==> config.mk <==
export PLATFORM = ihp-sg13g2
export DESIGN_NAME = multu_seq_hilo
export DESIGN_NICKNAME = d
export VERILOG_FILES = /design/src/rtl/multu_seq_hilo.sv
export SDC_FILE = /design/constraint.sdc
export NUM_CORES = 1
export LEC_CHECK = 0
export BUFFER_PORTS_ARGS = -buffer_cell sg13g2_buf_4
export CORE_MARGIN = 20
export CORE_UTILIZATION = 57
export CTS_CLUSTER_DIAMETER = 60
export CTS_CLUSTER_SIZE = 5
export DETAILED_ROUTE_END_ITERATION = 10
export GPL_TIMING_DRIVEN = 0
export PLACE_DENSITY = 0.91
export SKIP_CTS_REPAIR_TIMING = 1
export SLEW_MARGIN = 10
export SYNTH_ARGS = -nofsm -noshare
export SYNTH_HDL_FRONTEND = slang
export SYNTH_SLANG_ARGS = --single-unit
export TNS_END_PERCENT = 5
==> constraint.sdc <==
create_clock -name clk -period 3.7 [get_ports clk]
set_input_delay 0.74 -clock clk [delete_from_list [all_inputs] [get_ports clk]]
set_output_delay 0.74 -clock clk [all_outputs]
set_load 0.02 [all_outputs]
==> src/rtl/multu_seq_hilo.sv <==
// Issue sequencer and architectural HI/LO registers for the iterative unsigned multiplier.
// Runs ITER iteration cycles, one result-out cycle, then captures (or accumulates) the product.
module multu_seq_hilo #(
  parameter int ITER = 32
) (
  input  logic        clk,
  input  logic        reset,
  input  logic        op_valid,
  input  logic [5:0]  funct,
  input  logic [31:0] op_a,
  input  logic [31:0] op_b,
  input  logic [63:0] mul_product,
  output logic [5:0]  mul_signal,
  output logic [31:0] mul_dataA,
  output logic [31:0] mul_dataB,
  output logic        stall,
  output logic [31:0] hi,
  output logic [31:0] lo,
  output logic [31:0] rd_data
);

  localparam int CW = $clog2(ITER) + 1;

  localparam logic [5:0] F_MULTU = 6'd25;
  localparam logic [5:0] F_MADDU = 6'd28;
  localparam logic [5:0] F_MFHI  = 6'd16;
  localparam logic [5:0] F_MTHI  = 6'd17;
  localparam logic [5:0] F_MFLO  = 6'd18;
  localparam logic [5:0] F_MTLO  = 6'd19;

  typedef enum logic [1:0] {IDLE, RUN, OUT, CAP} state_t;

  state_t        state_reg;
  logic [CW-1:0] cnt_reg;
  logic [31:0]   op_a_reg;
  logic [31:0]   op_b_reg;
  logic          is_maddu_reg;
  logic [31:0]   hi_reg;
  logic [31:0]   lo_reg;

  always_ff @(posedge clk) begin
    if (reset) begin
      state_reg    <= IDLE;
      cnt_reg      <= '0;
      op_a_reg     <= '0;
      op_b_reg     <= '0;
      is_maddu_reg <= 1'b0;
      hi_reg       <= '0;
      lo_reg       <= '0;
    end else begin
      unique case (state_reg)
        IDLE: begin
          if (op_valid) begin
            case (funct)
              F_MULTU, F_MADDU: begin
                op_a_reg     <= op_a;
                op_b_reg     <= op_b;
                is_maddu_reg <= (funct == F_MADDU);
                cnt_reg      <= '0;
                state_reg    <= RUN;
              end
              F_MTHI:  hi_reg <= op_a;
              F_MTLO:  lo_reg <= op_a;
              default: ;
            endcase
          end
        end
        RUN: begin
          cnt_reg <= cnt_reg + 1'b1;
          if (cnt_reg == CW'(ITER - 1))
            state_reg <= OUT;
        end
        OUT: state_reg <= CAP;
        CAP: begin
          // The multiplier returns only the raw product; the accumulate happens here.
          if (is_maddu_reg)
            {hi_reg, lo_reg} <= {hi_reg, lo_reg} + mul_product;
          else
            {hi_reg, lo_reg} <= mul_product;
          state_reg <= IDLE;
        end
        default: state_reg <= IDLE;
      endcase
    end
  end

  // Control code and stall are decoded from registered state only.
  always_comb begin
    mul_signal = 6'd0;
    unique case (state_reg)
      RUN:     mul_signal = is_maddu_reg ? 6'd28 : 6'd25;
      OUT:     mul_signal = is_maddu_reg ? 6'd62 : 6'd63;
      default: mul_signal = 6'd0;
    endcase
  end

  always_comb begin
    rd_data = 32'd0;
    if (op_valid) begin
      case (funct)
        F_MFHI:  rd_data = hi_reg;
        F_MFLO:  rd_data = lo_reg;
        default: rd_data = 32'd0;
      endcase
    end
  end

  assign stall     = (state_reg != IDLE);
  assign mul_dataA = op_a_reg;
  assign mul_dataB = op_b_reg;
  assign hi        = hi_reg;
  assign lo        = lo_reg;

endmodule

==> reports/qor.csv, run 1 <==
metric;value;unit
DR iter-0 viols;1452;
CTS root buffer;buf_8;
footprint of the multi-input gates;0.0122;mm²
syn avg cell area;13.0;µm²
CP max stage delay;630;ps
slew of the pin with the lowest slew margin;825;ps
Avg Vias per Cell;6.38;
WL/cell;31.8;µm
commonest cells after routing, fill and taps aside;271 x buf_4, 247 x nand2_1, 196 x buf_1;
worst endpoint data arrival time;2620;ps
Finished Layout Cells;2133;
# clock sinks;137;
clock skew;11.1;ps
fin. max-slew vios;0;
FILL cells;1551;
First-pass DRT Iterations;5;
RSZ-0062 raised after global routing;no;
FF-to-FF setup slack;570;ps
Routed WL;67900;µm
r2r worst-path depth;18;
first-pass GRT wire length;98900;µm
n_taps;0;
most common cell after layout, fill and taps aside;buf_4;
Top FF cell, synth;dfrbpq_1;
# setup viols final;0;
f_max;298;MHz
die area;0.0535;mm²
Reg clk slew, reported paths;20;ps
die height;231;µm
slowest CP cell;nor3_1;
Metal3 wire len;29400;µm
Clk Latency, worst-skew pair;370;ps
Tot GR Track Use;16.4;%
crit path time final;3360;ps
cells along the critical path;buf_4 -> nand2b_1 -> nor3_1 -> inv_1 -> nor3_1 -> buf_1 -> buf_1 -> a22oi_1 -> nor2b_1 -> buf_4;
via count;13616;
TNS Setup;0;ps
final-report hold violation count;0;
Post-Syn Area;0.0208;mm²
reg-to-reg endpoint;hi[29]$_SDFFE_PP0P_;
n_diodes;0;
peak supply drop;3.05;mV
TritonCTS Buffers;49;
IO Port Bufs;267;
crit end category;primary output;
Worst Path Max Fanout;8;
CP Launch Type;input pin;
synth warn;1;
number of global-route vias before repair;12831;
Synth Register Bits;137;
Metal2 WL;30600;µm
hold_sp;mul_dataA[4]$_SDFFE_PP0P_;
Routed Antenna Nets;0;
placed cell count;2075;
share of layout cells above drive strength 1;18.1;%
starting density of the core;58.9;%
failing checks;max-fanout violations;
CTS tree;built;
HP Class;flop to flop;
Sequential Area;0.00671;mm²
Syn-to-layout area delta;33.4;%
CP delay by family, top;simple AND/OR/NAND/NOR gates;
Mapped Cells;1598;
Post-DP HPWL;54700;µm
hold depth;2;
row count;49;
outcome;finished with violations;
Residual DRC;0;
Final GP Congestion;0.626;
DR WL Metal4;7390;µm
worst reg2reg path startpoint;lo[1]$_SDFFE_PP0P_;
H-tree levels;5;
core area;0.0354;mm²
placed inst area;0.0262;mm²
Final Net Count;2263;
Power per Cell Area;151;mW/mm²
hold slack;301;ps
worst endpoint required time;2960;ps
Seq/Total Area, Yosys;32.2;%
Distinct cells, synth;39;
hold path endpoint;mul_dataA[4]$_SDFFE_PP0P_;
largest net degree at the start of global routing;17;
Leakage Power;693;nW
crit path kind;input pin to primary output;
I/O pins;304;
worst-case headroom to the max-slew limit;67.1;%
number of max-cap violations;0;
CTS max path bufs;3;
final worst path period share;90.8;%
grt total ovfl;0;
pins over their fanout limit;1;
initial antenna violation count;0;
Worst Path Buf+Inv;5;
finished layout cell area;0.0278;mm²
width of the die;231;µm
## cells by family (layout without fill, tap and decap cells)
family | after synthesis | after routing | share of synthesized area (%)
AND/OR/NAND/NOR | 693 | 693 | 27.2
other | 1 | 137 | 0.0348
XOR/XNOR | 151 | 151 | 10.5
buffers and inverters | 223 | 622 | 9.26
multiplexers | 42 | 42 | 3.67
AO/OA/AOI/OAI | 351 | 351 | 17.1
flip-flops | 137 | 137 | 32.2
## cell type report
| type | count | share of cell area [%] |
|---|---|---|
| buffer | 175 | 6.01 |
| tie | 137 | 3.58 |
| timing repair buffer | 341 | 15.9 |
| clock buffer | 49 | 5.41 |
| multi-input combinational | 1237 | 43.9 |
| sequential | 137 | 24.1 |
| clock inverter | 9 | 0.176 |
| inverter | 48 | 0.940 |
## synthesized netlist by cell type, types with 5 or more instances
library cell  instances  share of area, %
a21o_1               15              0.91
a21oi_1             157               6.8
a21oi_2               5              0.35
a221oi_1             35               2.4
a22oi_1              54               2.8
and2_1               38               1.7
buf_1               122               4.2
buf_2                29               1.3
buf_8                19               2.2
dfrbpq_1            137                32
inv_1                48               1.3
mux2_1               40               3.5
nand2_1             247               8.6
nand2b_1             11              0.48
nand3_1              24               1.0
nand3b_1              8              0.49
nand4_1              10              0.52
nor2_1              182               6.3
nor2b_1              63               2.7
nor3_1               62               2.7
nor4_1               11              0.57
o21ai_1              83               3.6
or2_1                18              0.78
xnor2_1             103               7.2
xor2_1               48               3.3
## where the power goes
part	internal [W]	switching (W)	total, W
sequential	0.00202	0.00000361	0.00202
combinational	0.000129	0.000170	0.000299
clock	0.00129	0.000602	0.00189
## per-stage QoR
stage	setup slack, ps	total power (W)	util [%]
floorplan	839	0.00219	-
detailed placement	182	0.00232	74.2
global placement	270	0.00231	72.6
finish	341	0.00421	78.6
CTS	417	0.00419	78.6
global route	310	0.00430	78.6
## how the worst max path moves through the flow
stage	startpoint	to	slack, ps	cells past startpoint
after floorplan	mul_product[4]	hi[11]$_SDFFE_PP0P_	840	20
after detailed placement	mul_product[1]	hi[29]$_SDFFE_PP0P_	180	19
final	funct[5]	rd_data[8]	340	10
after global placement	mul_product[1]	hi[29]$_SDFFE_PP0P_	270	19
after global routing	funct[5]	rd_data[1]	310	10
after CTS	funct[5]	rd_data[4]	420	10
## worst reg2reg max path, delay by kind of cell, from the launching register on
family / cells / stage delay [ps]
XOR/XNOR: 2 / 220
AO/OA/AOI/OAI: 12 / 1970
flip-flops: 1 / 250
AND/OR/NAND/NOR: 4 / 580
## per-layer routing
metal,vias up,track usage (%),part of all wire (%)
Metal5,-,0.154,0.70
Metal4,47,2.07,11
Metal3,1012,25.4,43
Metal2,6197,39.5,45
Metal1,6360,-,-
Note: power is estimated with default switching activity, not from simulation.
==> run 2, diff against run 1 <==
--- a/config.mk
+++ b/config.mk
@@ -7,12 +7,12 @@
 export LEC_CHECK = 0
 export BUFFER_PORTS_ARGS = -buffer_cell sg13g2_buf_4
 export CORE_MARGIN = 20
-export CORE_UTILIZATION = 57
+export CORE_UTILIZATION = 55
 export CTS_CLUSTER_DIAMETER = 60
 export CTS_CLUSTER_SIZE = 5
 export DETAILED_ROUTE_END_ITERATION = 10
 export GPL_TIMING_DRIVEN = 0
-export PLACE_DENSITY = 0.91
+export PLACE_DENSITY = 0.88
 export SKIP_CTS_REPAIR_TIMING = 1
 export SLEW_MARGIN = 10
 export SYNTH_ARGS = -nofsm -noshare
==> run 2 against run 1 <==
The run still ends with max-fanout violations unresolved. Combinational power shrank 1%. Critical path depth is the same. Register-to-register slack lost 20 ps. Clock-buffer cell count is the same. Cell area is the same. Sequential power is essentially flat. Clock skew shrank 1.3 ps. Total power shrank 0.52%. Global-route usage shrank 0.91 points. Critical path type unchanged.
==> reports/qor.csv, run 2 (same netlist as run 1, synthesis figures left out) <==
metric;value;unit;change
commonest cells after routing, fill and taps aside;271 x buf_4, 247 x nand2_1, 196 x buf_1;;unchanged
row count;50;;was 49
Routed WL;65600;µm;was 67900 µm
worst endpoint required time;2960;ps;about the same
IO Port Bufs;267;;unchanged
most common cell after layout, fill and taps aside;buf_4;;unchanged
number of global-route vias before repair;12498;;was 12831
first-pass GRT wire length;95000;µm;was 98900 µm
Worst Path Buf+Inv;5;;unchanged
Routed Antenna Nets;0;;unchanged
die area;0.0551;mm²;was 0.0535 mm²
CP Launch Type;input pin;;unchanged
CTS max path bufs;3;;unchanged
final worst path period share;90.1;%;was 90.8%
CP delay by family, top;simple AND/OR/NAND/NOR gates;;unchanged
# setup viols final;0;;unchanged
crit end category;primary output;;unchanged
Final GP Congestion;0.600;;was 0.626
r2r worst-path depth;18;;unchanged
n_diodes;0;;unchanged
starting density of the core;56.7;%;was 58.9%
Clk Latency, worst-skew pair;370;ps;about the same
TNS Setup;0;ps;unchanged
slowest CP cell;nor3_1;;unchanged
fin. max-slew vios;0;;unchanged
peak supply drop;4.23;mV;was 3.05 mV
n_taps;0;;unchanged
crit path time final;3340;ps;was 3360 ps
RSZ-0062 raised after global routing;no;;unchanged
reg-to-reg endpoint;hi[29]$_SDFFE_PP0P_;;unchanged
largest net degree at the start of global routing;17;;unchanged
CP max stage delay;660;ps;was 630 ps
HP Class;flop to flop;;unchanged
slew of the pin with the lowest slew margin;864;ps;was 825 ps
number of max-cap violations;0;;unchanged
die height;235;µm;was 231 µm
Power per Cell Area;151;mW/mm²;about the same
failing checks;max-fanout violations;;unchanged
Setup WS pre-CTS;119;ps;was 182 ps
grt total ovfl;0;;unchanged
Residual DRC;0;;unchanged
clock skew;9.77;ps;was 11.1 ps
outcome;finished with violations;;unchanged
I/O pins;304;;unchanged
First-pass DRT Iterations;6;;was 5
core area;0.0367;mm²;was 0.0354 mm²
via count;13107;;was 13616
CTS tree;built;;unchanged
DR iter-0 viols;1298;;was 1452
hold_sp;cnt_reg[4]$_SDFFE_PP0P_;;was mul_dataA[4]$_SDFFE_PP0P_
TritonCTS Buffers;49;;unchanged
Post-DP HPWL;54200;µm;was 54700 µm
share of layout cells above drive strength 1;18.1;%;unchanged
initial antenna violation count;0;;unchanged
Leakage Power;769;nW;was 693 nW
Worst Path Max Fanout;8;;unchanged
Final Net Count;2263;;unchanged
worst reg2reg path startpoint;lo[1]$_SDFFE_PP0P_;;unchanged
Reg clk slew, reported paths;20;ps;about the same
crit path kind;input pin to primary output;;unchanged
cells along the critical path;buf_4 -> nand2b_1 -> nor3_1 -> inv_1 -> nor3_1 -> buf_1 -> buf_1 -> a22oi_1 -> nor2b_1 -> buf_4;;unchanged
final-report hold violation count;0;;unchanged
hold depth;2;;unchanged
hold path endpoint;cnt_reg[4]$_SDFFE_PP0P_;;was mul_dataA[4]$_SDFFE_PP0P_
Avg Vias per Cell;6.14;;was 6.38
f_max;300;MHz;was 298 MHz
Syn-to-layout area delta;33.4;%;unchanged
pins over their fanout limit;1;;unchanged
# clock sinks;137;;unchanged
width of the die;235;µm;was 231 µm
worst-case headroom to the max-slew limit;65.6;%;was 67.1%
Final WS setup;365;ps;was 341 ps
worst endpoint data arrival time;2600;ps;was 2620 ps
utilization after layout;75.6;%;was 78.6%
WL/cell;30.8;µm;was 31.8 µm
Tot GR Track Use;15.4;%;was 16.4%
CTS root buffer;buf_8;;unchanged
FF-to-FF setup slack;550;ps;was 570 ps
H-tree levels;5;;unchanged
-- run 2: cell counts in the layout (fill, tap and decap cells not counted) --
No cell type changed its count.
-- run 2: where the power goes --
part | internal [W] | total, W | switching (W)
logic | 0.000129 | 0.000295 | 0.000166
registers | 0.00202 | 0.00202 | 0.00000345
clock network | 0.00129 | 0.00187 | 0.000584
total | 0.00343 | 0.00419 | 0.000753
-- run 2: layout make-up --
type	count	area (µm²)
multi-input cells	1237	12200
fillers	1707	8950
flip-flops and latches	137	6710
repair buffers	341	4410
plain buffers	175	1670
clock buffers	49	1500
tie cells	137	994
inverters	48	261
clock inverters	9	49.0
-- run 2: per-layer routing --
layer   global-route usage, %  routed length (µm)
Metal2                   36.7               30000
Metal3                   24.7               29500
Metal4                   1.76                5850
Metal5                      0                 193
-- run 2: worst min-delay path, delay by kind of cell (launching register included) --
kind            cells  cell delay, ps
simple gates        1              40
compound gates      1              50
flops               1             180
-- run 2: how the worst max path moves through the flow --
stage | start | end | slack [ps] | cells after the start
after CTS | funct[5] | rd_data[30] | 420 | 10
final | funct[5] | rd_data[3] | 360 | 10
after floorplan | mul_product[4] | hi[11]$_SDFFE_PP0P_ | 840 | 20
after global routing | funct[5] | rd_data[8] | 260 | 10
after global placement | mul_product[1] | hi[29]$_SDFFE_PP0P_ | 270 | 19
after detailed placement | mul_product[1] | hi[29]$_SDFFE_PP0P_ | 120 | 19
-- run 2: per-stage QoR --
| stage | std cells | hold slack (ps) | total power [W] | cell area, µm² |
|---|---|---|---|---|
| after detailed placement | 2075 | 283 | 0.00232 | 26200 |
| final | 2133 | 298 | 0.00419 | 27800 |
| after floorplan | 1734 | 265 | 0.00219 | 21800 |
| after CTS | 2133 | 290 | 0.00418 | 27800 |
| after global placement | 2001 | 275 | 0.00231 | 25700 |
| after global routing | 2133 | 309 | 0.00428 | 27800 |
